[src/rtl/bidir_switch_array.sv]
// Clocked replacement for a tranif1 pass switch: CHANNELS registered links between side A and
// side B, each off/A->B/B->A, configured through a serial chain with a turnaround on reversal.
module bidir_switch_array #(
  parameter int unsigned CHANNELS   = 4,
  parameter int unsigned WIDTH      = 8,
  parameter int unsigned TURNAROUND = 1
) (
  input  logic                      clk,
  input  logic                      rst,
  input  logic                      cfg_en,
  input  logic                      cfg_in,
  output logic                      cfg_out,
  input  logic                      cfg_commit,
  input  logic [CHANNELS*WIDTH-1:0] a_in,
  output logic [CHANNELS*WIDTH-1:0] a_out,
  output logic [CHANNELS-1:0]       a_oe,
  input  logic [CHANNELS*WIDTH-1:0] b_in,
  output logic [CHANNELS*WIDTH-1:0] b_out,
  output logic [CHANNELS-1:0]       b_oe,
  output logic [CHANNELS-1:0]       busy
);

  localparam int unsigned ChainLen = 2 * CHANNELS;
  localparam logic [3:0]  TurnCnt  = 4'(TURNAROUND);

  localparam logic [1:0] StOff  = 2'd0;
  localparam logic [1:0] StA2b  = 2'd1;
  localparam logic [1:0] StB2a  = 2'd2;
  localparam logic [1:0] StTurn = 2'd3;

  logic [ChainLen-1:0]           chain_q, chain_d;
  logic [ChainLen-1:0]           active_q, active_d;
  logic [CHANNELS-1:0][1:0]      state_q, state_d;
  logic [CHANNELS-1:0]           tgt_q, tgt_d;
  logic [CHANNELS-1:0][3:0]      cnt_q, cnt_d;
  logic [CHANNELS*WIDTH-1:0]     a_out_q, a_out_d;
  logic [CHANNELS*WIDTH-1:0]     b_out_q, b_out_d;

  always_comb begin
    logic en, dir, turn;
    chain_d  = cfg_en ? {chain_q[ChainLen-2:0], cfg_in} : chain_q;
    // Commit captures the chain as it stood before this cycle's shift.
    active_d = cfg_commit ? chain_q : active_q;
    state_d  = state_q;
    tgt_d    = tgt_q;
    cnt_d    = cnt_q;
    a_out_d  = a_out_q;
    b_out_d  = b_out_q;
    en       = 1'b0;
    dir      = 1'b0;
    turn     = 1'b0;

    for (int unsigned k = 0; k < CHANNELS; k++) begin
      en   = active_q[2*k+1];
      dir  = active_q[2*k];
      turn = 1'b0;

      if (state_q[k] == StA2b) b_out_d[k*WIDTH +: WIDTH] = a_in[k*WIDTH +: WIDTH];
      if (state_q[k] == StB2a) a_out_d[k*WIDTH +: WIDTH] = b_in[k*WIDTH +: WIDTH];

      if (!en) begin
        state_d[k] = StOff;
      end else begin
        unique case (state_q[k])
          StOff:  turn = 1'b1;
          StA2b:  turn = dir;
          StB2a:  turn = ~dir;
          StTurn: begin
            if (dir != tgt_q[k]) begin
              turn = 1'b1;
            end else if (cnt_q[k] == 4'd1) begin
              state_d[k] = tgt_q[k] ? StB2a : StA2b;
            end else begin
              cnt_d[k] = cnt_q[k] - 4'd1;
            end
          end
          default: state_d[k] = StOff;
        endcase
      end

      if (turn) begin
        if (TURNAROUND == 0) begin
          state_d[k] = dir ? StB2a : StA2b;
        end else begin
          state_d[k] = StTurn;
          tgt_d[k]   = dir;
          cnt_d[k]   = TurnCnt;
        end
      end
    end
  end

  always_ff @(posedge clk) begin
    if (rst) begin
      chain_q  <= '0;
      active_q <= '0;
      state_q  <= '0;
      tgt_q    <= '0;
      cnt_q    <= '0;
      a_out_q  <= '0;
      b_out_q  <= '0;
    end else begin
      chain_q  <= chain_d;
      active_q <= active_d;
      state_q  <= state_d;
      tgt_q    <= tgt_d;
      cnt_q    <= cnt_d;
      a_out_q  <= a_out_d;
      b_out_q  <= b_out_d;
    end
  end

  always_comb begin
    for (int unsigned k = 0; k < CHANNELS; k++) begin
      a_oe[k] = (state_q[k] == StB2a);
      b_oe[k] = (state_q[k] == StA2b);
      busy[k] = (state_q[k] == StTurn);
    end
  end

  assign cfg_out = chain_q[ChainLen-1];
  assign a_out   = a_out_q;
  assign b_out   = b_out_q;

endmodule

[config.mk]
export PLATFORM = asap7
export DESIGN_NAME = bidir_switch_array
export DESIGN_NICKNAME = d
export VERILOG_FILES = /design/src/rtl/bidir_switch_array.sv
export SDC_FILE = /design/constraint.sdc
export NUM_CORES = 1
export LEC_CHECK = 0
export BUFFER_PORTS_ARGS = -buffer_cell BUFx2_ASAP7_75t_R
export CORE_AREA = 0.8 0.8 18.3 18.5
export CORNER = WC
export DETAILED_ROUTE_END_ITERATION = 7
export DIE_AREA = 0 0 19.1 19.3
export GPL_ROUTABILITY_DRIVEN = 0
export PLACE_DENSITY = 0.51
export SLEW_MARGIN = 15
export SYNTH_ARGS = -nofsm -noshare
export SYNTH_HDL_FRONTEND = slang
export SYNTH_SLANG_ARGS = --single-unit
[constraint.sdc]
# times in ps, capacitances in fF
create_clock -name clk -period 370 [get_ports clk]
set_input_delay 74 -clock clk [delete_from_list [all_inputs] [get_ports clk]]
set_output_delay 74 -clock clk [all_outputs]
set_load 1 [all_outputs]
# Word level (Yosys, flattened, before mapping)
# Index checks and enable logic that the tools add are counted.
[op_classes]
n_addsub = 4
eq_ne = 40
muxes = 56
bitwise_logic = 12
n_reduce_logical = 28
[op_table]
columns = ["op", "n"]
rows = [
  ["2-bit two-way mux", 24],
  ["4-bit AND reduction", 8],
  ["1-bit two-way mux", 28],
  ["3-bit by 2-bit != test with 1-bit output (second input constant)", 8],
  ["2-bit == test (second input constant)", 8],
  ["4-bit by 1-bit == test with 1-bit output (second input constant)", 4],
  ["2-bit by 1-bit != test with 1-bit output (second input constant)", 8],
  ["1-bit one-hot mux with 4 select lines", 4],
  ["2-bit nonzero test", 8],
  ["4-bit by 1-bit subtractor with 4-bit output (second input constant)", 4],
  ["3-bit by 1-bit != test with 1-bit output (second input constant)", 4],
  ["1-bit inverter", 12],
  ["3-bit AND reduction", 4],
  ["2-bit by 1-bit == test with 1-bit output (second input constant)", 4],
  ["2-bit logical NOT", 4],
  ["2-bit OR reduction", 4],
  ["1-bit != test", 4],
]
[totals]
reg_bits = 108
in_bits = 69
out_inout_bits = 77
wordCells = 166

# Logic depth before layout (Yosys ltp)
# Gate-level depths: netlist (run 1).
[logic_depth]
ltp_word = 6
mapped_depth = 6
mapped_depth_nobuf = 4

# Worst setup path before layout (run 1)
# No wires, ideal clock.
[synth_timing]
kind = "reg2reg"
startpoint = "reg active_q[4]"
endpoint = "reg cnt_q[11] in the netlist's numbering"
setup_ps = 27.6
t_arrival_ps = 326.7
required_time_ps = 342.4
slack_ps = 15.8
stages_incl_launch_ff = 6
n_path_buf = 1
period_less_slack_ps = 354.2
path_cell_list = "DFFHQNx1 XNOR2x2 AND5x1 AND3x1 OA211x2 BUFx2"
[synth_via]
elab_chain_len = 5
[synth_lines]
columns = ["element", "line", "text"]
rows = [
  ["start: declaration", "32", "logic [ChainLen-1:0] active_q, active_d;"],
  ["start signal: assignment", "104", "active_q <= active_d;"],
  ["1-bit != test", "69", "if (dir != tgt_q[k]) begin"],
  ["1-bit two-way mux", "69", ""],
  ["1-bit one-hot mux with 4 select lines", "64", "unique case (state_q[k])"],
  ["1-bit two-way mux", "61", "if (!en) begin"],
  ["2-bit OR reduction (no source line)", "-", ""],
  ["end signal: assignment", "107", "cnt_q <= cnt_d;"],
  ["end: declaration", "35", "logic [CHANNELS-1:0][3:0] cnt_q, cnt_d;"],
]
# Parallel ways exist; a longest one is shown, timed or not.
# A chain may end at the register's enable or synchronous reset.

# Worst setup path in the final report (run 1)
[layout_timing]
startpoint = "reg state_q[6] in the netlist's numbering"
endpoint = "out busy[3]"
[layout_via]
elab_chain_len = 1
[layout_lines]
columns = ["element", "line", "text"]
rows = [
  ["start: declaration", "33", "logic [CHANNELS-1:0][1:0] state_q, state_d;"],
  ["start signal: assignment", "105", "state_q <= state_d;"],
  ["2-bit == test", "117", "busy[k] = (state_q[k] == StTurn);"],
  ["end: declaration", "20", "output logic [CHANNELS-1:0] busy"],
]
# Every way passes these cells.

==> flow_metrics.env, run 1 <==
export IMPL_syn_area_um2=75.1
export IMPL_min_from="b_in[3]"
export IMPL_drt_iter0_markers=180
export IMPL_irDropWorstVdd_v=0.00199
export IMPL_cp_max_fo=6
export IMPL_dieArea_um2=369
export IMPL_track_usage=0.0505
export IMPL_timing_fmax_mhz=2540
export IMPL_postLayoutSetupSlackWorst_ps=-24.5
export IMPL_overflow=0
export IMPL_hold_slack_ps=13.5
export IMPL_synth_seq_cells=108
export IMPL_drc_errors=0
export IMPL_rsz0062_at_grt="yes"
export IMPL_cap_violations=0
export IMPL_clk_pin_slew_ps=52
export IMPL_seq_area_um2=31.5
export IMPL_p_per_area_nw_per_um2=6160
export IMPL_finalClockSkew_ps=9.07
export IMPL_drive_above_1_share=0.500
export IMPL_cts_tree="done"
export IMPL_hp_class="input port to flop"
export IMPL_yosysTopAreaCellShare=0.420
export IMPL_leakage_uw=1.22
export IMPL_drt_pass1_iterations=4
export IMPL_arrival_ps=320
export IMPL_synth_seq_area_share=0.420
export IMPL_grt_first_pass_wirelength_mm=2.39
export IMPL_die_y_um=19.3
export IMPL_core_area_um2=306
export IMPL_via_count=5298
export IMPL_antennaDiodeCount=0
export IMPL_drt_wl_total_mm=1.55
export IMPL_routedWlPerCell_um=1.79
export IMPL_placed_area_um2=84.2
export IMPL_cp_startpoint="state_q[6]$_SDFFE_PP0P_"
export IMPL_p_total_uw=553
export IMPL_rows=65
export IMPL_grt_start_max_net_pins=33
export IMPL_violations="setup timing"
export IMPL_timing_final_crit_period_ps=394
export IMPL_hold_viol_final=0
export IMPL_worstMarginPinSlew_ps=101
export IMPL_ant_nets=0
export IMPL_avgSynthCellArea_um2=0.122
export IMPL_cts_root_buf="BUFx4"
export IMPL_nFillCells=1376
export IMPL_clk_path_buf_depth=2
export IMPL_cts_hold_buf=0
export IMPL_vias_per_cell=6.13
export IMPL_path_class="flop to output pin"
export IMPL_htree_levels=3
export IMPL_end_kind="output pin"
export IMPL_die_w_um=19.1
export IMPL_slew_violations=0
export IMPL_critPathRequiredTime_ps=296
export IMPL_start_util=0.245
export IMPL_synthCells=616
export IMPL_ys_warnings_count=1
export IMPL_cp_start_kind="flop"
export IMPL_port_buffers=145
export IMPL_slew_headroom=0.683
export IMPL_grt_pass1_vias=5025
export IMPL_cts_inserted_buffers=9
export IMPL_hpwl_mm=1.14
export IMPL_final_cell_area_um2=89.8
export IMPL_synth_cell_types=27
export IMPL_cts_sinks=108
export IMPL_status="complete, but fails checks"
export IMPL_area_growth_syn_to_layout_pct=19.7
export IMPL_clk_latency_ps=101
export IMPL_synthTopCellsByArea="DFFHQNx1 (42%), OA211x2 (14%), BUFx2 (11%)"
export IMPL_synth_largest_area_cell="DFFHQNx1"
export IMPL_multi_input_area_um2=31.2
export IMPL_ios=146
export IMPL_synthesis_nets=685
export IMPL_setup_viol=12
export IMPL_r2r_start="state_q[0]$_SDFFE_PP0P_"
export IMPL_period_share=1.07
export IMPL_fin_nets=798
==> sequential cells by signal (all words and copies together), names as in the netlist <==
signal and cells:
state_q 8, b_out 32, tgt_q 4, active_q 8
chain_q 8, cnt_q 16, a_out 32
==> synthesized netlist by cell type <==
cell      number
BUFx2        111
DFFHQNx1     108
INVx1        104
OA211x2       90
AO21x1        74
NAND2x1       28
NOR2x1        14
AND3x1        10
AOI21x1        9
XNOR2x2        8
AND2x2         6
AND4x1         6
AND5x1         6
OA21x2         6
OR3x1          6
OR2x2          5
AOI211x1       4
NOR3x1         4
NAND3x1        3
OAI21x1        3
AO221x1        2
OR4x1          2
OR5x2          2
XOR2x2         2
BUFx5          1
BUFx6f         1
NOR2x2         1
==> routing by layer <==
layer	vias to the layer above	share of wire	track usage	wire length (um)
M7	-	0	0	0
M6	0	0	0	0
M5	0	0.054	0.0230	83
M4	92	0.079	0.0179	122
M3	269	0.43	0.0893	663
M2	2728	0.44	0.119	675
M1	2209	-	-	-
==> path summary, 6_finish.rpt <==
kind                            to  slack, ps  cells past startpoint
max                        busy[3]        -24                      3
min          a_out[3]$_SDFFE_PP0P_         13                      2
max reg2reg  cnt_q[2]$_SDFFE_PP0P_         -3                      5
min reg2reg  cnt_q[3]$_SDFFE_PP0P_        106                      2
==> repair_timing <==
| action | in CTS | in global routing |
|---|---|---|
| resized for setup | 39 | 14 |
| setup endpoints to repair | 12 | 18 |
| pin swaps | 8 | 10 |
| setup buffers | 23 | 8 |
==> stage by stage <==
step            util  setup TNS, ps  cells  worst slack (ps)
4_1_cts        0.291           -265    858             -37.5
2_1_floorplan      -              0    616              15.8
6_report       0.293           -156    864             -24.5
3_5_place_dp   0.275              0    820              34.1
3_3_place_gp   0.275              0    820              36.8
5_1_grt        0.293           -378    864             -46.9
==> worst max-delay path, cell delays in order (launching register included) <==
cell	delay, ps
DFFHQNx1	99
BUFx2	41
NOR2x1	36
BUFx2	45
==> cell families after synthesis <==
family | after synthesis | synth area share
buf+inv | 217 | 0.172
compound gates | 188 | 0.266
flops | 108 | 0.420
simple gates | 93 | 0.121
xor+xnor | 10 | 0.0214
==> placed cells by master (no fill, tap or decap), types with 2 or more instances in the layout <==
master | Yosys | layout
BUFx2 | 111 | 185
DFFHQNx1 | 108 | 107
INVx1 | 104 | 96
OA211x2 | 90 | 90
AO21x1 | 74 | 74
NAND2x1 | 28 | 24
BUFx3 | 0 | 20
NOR2x1 | 14 | 12
AND3x1 | 10 | 10
AOI21x1 | 9 | 9
BUFx4 | 0 | 9
BUFx6f | 1 | 9
XNOR2x2 | 8 | 8
INVx2 | 0 | 6
AND2x2 | 6 | 6
AND4x1 | 6 | 6
OA21x2 | 6 | 6
OR3x1 | 6 | 6
OR2x2 | 5 | 5
AND5x1 | 6 | 5
NAND2x2 | 0 | 4
NOR3x1 | 4 | 4
AOI211x1 | 4 | 4
INVx3 | 0 | 3
NOR2x2 | 1 | 3
OAI21x1 | 3 | 3
NAND3x1 | 3 | 3
INVx5 | 0 | 3
XOR2x2 | 2 | 2
OR5x2 | 2 | 2
AO221x1 | 2 | 2
OR4x1 | 2 | 2
==> cell type report <==
cell class	instances	share of cell area
Clock buffer	11	0.0164
Clock inverter	5	0.00552
Inverter	104	0.0523
Multi-Input combinational cell	291	0.347
Sequential cell	108	0.351
Tap cell	130	0.0422
Timing Repair Buffer	215	0.186
==> where the power goes <==
group,total [uW],switching [uW],internal (uW),leakage (uW)
sequential,296,7.13,288,0.286
combinational,94.9,42.4,51.6,0.895
clock,162,95.9,66.6,0.0351
No activity file was read; power rests on OpenSTA's default activity.
==> run 2, diff against run 1 <==
- CAP_MARGIN: unset -> 15
- CELL_PAD_IN_SITES_DETAIL_PLACEMENT: unset -> 1
- CELL_PAD_IN_SITES_GLOBAL_PLACEMENT: unset -> 1
- CTS_CLUSTER_SIZE: unset -> 20
- PLACE_DENSITY: 0.51 -> 0.6
==> run 2 against run 1 <==
  * The run still ends with setup timing unresolved
  * Critical path depth rose by 2
  * Routed wire length up 5.4%
  * Core utilization increased by 0.12 points
  * Largest cell class unchanged
  * Largest power group unchanged
==> flow_metrics.env, run 2 (synthesized netlist as in run 1, its figures left out) <==
export IMPL_grt_pass1_vias=5254
export IMPL_grt_first_pass_wirelength_mm=2.54
export IMPL_placed_area_um2=84.1
export IMPL_clkPwrFrac=0.279
export IMPL_drt_pass1_iterations=4
export IMPL_track_usage=0.0537
export IMPL_critPathRequiredTime_ps=296
export IMPL_path_class="flop to output pin"
export IMPL_timing_fmax_mhz=2540
export IMPL_p_switching_uw=140
export IMPL_cp_max_fo=4
export IMPL_timing_final_crit_period_ps=394
export IMPL_p_comb_frac=0.177
export IMPL_die_w_um=19.1
export IMPL_hold_viol_final=0
export IMPL_port_buffers=145
export IMPL_area_growth_syn_to_layout_pct=20.2
export IMPL_internal_power_uw=403
export IMPL_p_seq_frac=0.543
export IMPL_clk_latency_ps=100
export IMPL_rows=65
export IMPL_hp_class="input port to flop"
export IMPL_p_sw_frac=0.257
export IMPL_slew_violations=0
export IMPL_slew_headroom=0.671
export IMPL_drive_above_1_share=0.512
export IMPL_drt_iter0_markers=122
export IMPL_final_cell_area_um2=90.2
export IMPL_worstMarginPinSlew_ps=105
export IMPL_overflow=0
export IMPL_cts_root_buf="BUFx4"
export IMPL_htree_levels=3
export IMPL_cts_hold_buf=0
export IMPL_die_y_um=19.3
export IMPL_drt_wl_total_mm=1.63
export IMPL_final_common_cell="BUFx2"
export IMPL_vias_per_cell=6.22
export IMPL_end_kind="output pin"
export IMPL_antennaDiodeCount=0
export IMPL_postLayoutSetupSlackWorst_ps=-23.8
export IMPL_start_util=0.245
export IMPL_setup_viol=13
export IMPL_p_per_area_nw_per_um2=6030
export IMPL_drc_errors=0
export IMPL_core_area_um2=306
export IMPL_fin_cells=870
export IMPL_status="complete, but fails checks"
export IMPL_dieArea_um2=369
export IMPL_final_cell_mix="BUFx2 (191), DFFHQNx1 (106), INVx1 (93)"
export IMPL_cts_inserted_buffers=9
export IMPL_cts_sinks=108
export IMPL_irDropWorstVdd_v=0.00169
export IMPL_fin_nets=804
export IMPL_fin_tns_setup_ps=-153
export IMPL_cp_start_kind="flop"
export IMPL_via_count=5412
export IMPL_period_share=1.06
export IMPL_finalClockSkew_ps=8.22
export IMPL_arrival_ps=320
export IMPL_cap_violations=0
export IMPL_routedWlPerCell_um=1.87
export IMPL_final_core_util=0.295
export IMPL_hpwl_mm=1.21
export IMPL_grt_start_max_net_pins=48
export IMPL_violations="setup timing"
export IMPL_clk_path_buf_depth=2
export IMPL_ios=146
export IMPL_dp_cells=818
export IMPL_ant_nets=0
export IMPL_p_total_uw=544
export IMPL_leakage_uw=1.23
export IMPL_cts_tree="done"
export IMPL_clk_pin_slew_ps=49
export IMPL_rsz0062_at_grt="yes"
run 2: layout make-up:
type                    instances  area [um^2]
repair buffers                221         17.2
multi-input cells             291         31.2
clock inverters                 2        0.175
inverters                     104         4.77
clock buffers                  14         1.59
flip-flops and latches        108         31.5
well taps                     130         3.79
fillers                      1734          216
run 2: critical path, stage by stage, from the launching register on:
cell and delay, ps:
DFFHQNx1 105, INVx1 30, BUFx6f 33, NAND2x2 14, INVx1 13, BUFx3 26
run 2: final timing paths:
kind | startpoint | to | slack [ps] | cells past startpoint
max | state_q[4]$_SDFFE_PP0P_ | b_oe[2] | -24 | 5
max reg2reg | state_q[5]$_SDFFE_PP0P_ | cnt_q[9]$_SDFFE_PP0P_ | -18 | 6
min | b_in[14] | a_out[14]$_SDFFE_PP0P_ | 16 | 2
min reg2reg | cnt_q[3]$_SDFFE_PP0P_ | cnt_q[3]$_SDFFE_PP0P_ | 106 | 2
run 2: what timing repair did:
action / CTS / global route
setup buffers: 32 / 8
pin swaps: 11 / 10
endpoints found under the setup margin: 12 / 18
cloned: 0 / 0
resized for setup: 51 / 14
run 2: layer usage:
layer / routed length, um / track usage
M2: 703 / 0.123
M3: 721 / 0.0979
M4: 121 / 0.0218
M5: 82 / 0.0212
M6: 0 / 0
M7: 0 / 0
run 2: power groups by stage:
stage,logic [uW],registers (uW),clock network [uW]
final,96.6,296,152
after global routing,102,297,164
after CTS,96.8,296,156
after detailed placement,89.1,308,0
after global placement,89.0,308,0
after floorplan,69.8,308,0
run 2: metrics by stage:
stage	worst slack (ps)	hold slack, ps
finish	-23.8	16.3
global route	-46.2	5.37
CTS	-34.7	10.3
detailed placement	34.5	105
global placement	33.6	106
floorplan	15.8	98.8
==> run 3, diff against run 2 <==
- CORE_AREA: 0.8 0.8 18.3 18.5 -> 1 1 18.5 18.7
- DIE_AREA: 0 0 19.1 19.3 -> 0 0 19.5 19.7
==> run 3 against run 2 <==
  * The run still ends with setup timing unresolved
  * Clock power decreased by 11%
  * Cell area increased by 0.32%
  * Worst setup slack got worse by 2.7 ps
  * Register-to-register slack improved by 19 ps
  * Hold slack got worse by 1.8 ps
  * Power decreased by 2.9%
  * Cell count increased by 0.23%
  * Clock skew increased by 0.82 ps
  * Routed wire length increased by 3.7%
  * First-iteration DRC count increased by 14%
  * Critical endpoint is now a_oe[2]
==> flow_metrics.env, run 3 (synthesized netlist as in run 1, its figures left out) <==
export IMPL_area_growth_syn_to_layout_pct=20.6
export IMPL_worstHoldPathCells=2
export IMPL_drt_wl_total_mm=1.69
export IMPL_slew_headroom=0.668
export IMPL_cts_tree="done"
export IMPL_finalClockSkew_ps=9.03
export IMPL_cts_inserted_buffers=9
export IMPL_worstMarginPinSlew_ps=106
export IMPL_grt_start_max_net_pins=30
export IMPL_htree_levels=3
export IMPL_cap_violations=0
export IMPL_fin_nets=807
export IMPL_rows=65
export IMPL_drive_above_1_share=0.513
export IMPL_drt_iter0_markers=139
export IMPL_slew_violations=0
export IMPL_timing_fmax_mhz=2520
export IMPL_path_class="flop to output pin"
export IMPL_timing_final_crit_period_ps=397
export IMPL_dieArea_um2=384
export IMPL_cts_sinks=108
export IMPL_max_stage_delay_ps=102
export IMPL_arrival_ps=323
export IMPL_clk_latency_ps=101
export IMPL_die_w_um=19.5
export IMPL_final_cell_mix="BUFx2 (190), DFFHQNx1 (107), INVx1 (94)"
export IMPL_top_usage_layer="M2"
export IMPL_port_buffers=145
export IMPL_setup_viol=7
export IMPL_cp_start_kind="flop"
export IMPL_hpwl_mm=1.25
export IMPL_irDropWorstVdd_v=0.00178
export IMPL_reg2regPathDepth=5
export IMPL_core_area_um2=306
export IMPL_rsz0062_at_grt="yes"
export IMPL_violations="setup timing"
export IMPL_start_util=0.245
export IMPL_hp_class="input port to flop"
export IMPL_hold_slack_ps=14.5
export IMPL_die_y_um=19.7
export IMPL_hold_viol_final=0
export IMPL_leakage_uw=1.24
export IMPL_fin_tns_setup_ps=-121
export IMPL_cp_max_fo=9
export IMPL_critPathSlowestCell="DFFHQNx1"
export IMPL_status="complete, but fails checks"
export IMPL_clk_path_buf_depth=2
export IMPL_ios=146
export IMPL_cts_root_buf="BUFx4"
export IMPL_antennaDiodeCount=0
export IMPL_postLayoutSetupSlackWorst_ps=-26.5
export IMPL_use_m3=0.0972
export IMPL_ant_nets=0
export IMPL_clk_pin_slew_ps=51
export IMPL_path_cells="BUFx3 > NAND2x1 > INVx1 > BUFx2"
export IMPL_track_usage=0.0526
export IMPL_period_share=1.07
export IMPL_drc_errors=0
export IMPL_drt_pass1_iterations=4
export IMPL_via_count=5451
export IMPL_final_common_cell="BUFx2"
export IMPL_p_per_area_nw_per_um2=5840
export IMPL_final_cell_area_um2=90.5
export IMPL_grt_pass1_vias=5247
export IMPL_gr_usage_m2=0.123
export IMPL_vias_per_cell=6.25
export IMPL_cts_hold_buf=0
export IMPL_routedWlPerCell_um=1.94
export IMPL_grt_first_pass_wirelength_mm=2.61
export IMPL_grtUsagem4=0.0148
export IMPL_placed_area_um2=84.0
export IMPL_critPathRequiredTime_ps=296
export IMPL_end_kind="output pin"
export IMPL_overflow=0
==> run 3: cell count changes in the layout (fill, tap and decap cells not counted), moves of 2 or more <==
cell    delta
INVx2      -2
BUFx6f     +2
INVx3      +2
BUFx10     -2
==> run 3: where the power goes <==
group	switching [uW]	internal [uW]	total (uW)
sequential	7.49	288	296
clock	92.5	43.1	136
combinational	43.2	52.7	96.9
==> run 3: path summary, 6_finish.rpt <==
kind                                              start                     to  slack (ps)
worst max-delay path            state_q[4]$_SDFFE_PP0P_                a_oe[2]         -27
worst min-delay path                            b_in[1]  a_out[1]$_SDFFE_PP0P_          15
worst max register to register  state_q[5]$_SDFFE_PP0P_  cnt_q[9]$_SDFFE_PP0P_           1
worst min register to register    cnt_q[3]$_SDFFE_PP0P_  cnt_q[3]$_SDFFE_PP0P_         105
==> run 3: area by class of cell <==
class                   instances  area, um^2
fillers                      1723         216
well taps                     130        3.79
flip-flops and latches        108        31.5
inverters                     104        4.77
repair buffers                224        17.5
clock buffers                  10       0.991
clock inverters                 5       0.467
multi-input cells             291        31.4
==> run 3: critical path: cells and delay by family, from the launching register on <==
family / cells / cell delay, ps
buffers and inverters: 3 / 95
and+or+nand+nor: 1 / 25
DFF: 1 / 102
==> run 3: stage by stage <==
stage          std cells   util  setup WS, ps  total power (uW)
5_1_grt              872  0.296         -48.3               547
4_1_cts              861  0.291         -32.6               533
3_3_place_gp         817  0.274          22.2               397
2_1_floorplan        616      -          15.8               378
3_5_place_dp         817  0.274          19.2               397
6_report             872  0.296         -26.5               528
==> run 3: timing repair <==
item / CTS / global route
resized for setup: 54 / 17
setup buffers: 30 / 13
setup endpoints to repair: 12 / 19
pin swaps: 10 / 12
==> run 3: layer usage <==
layer	vias up	wire length, um
M1	2226	-
M2	2899	752
M3	231	742
M4	95	93
M5	0	101
M6	0	0
M7	-	0
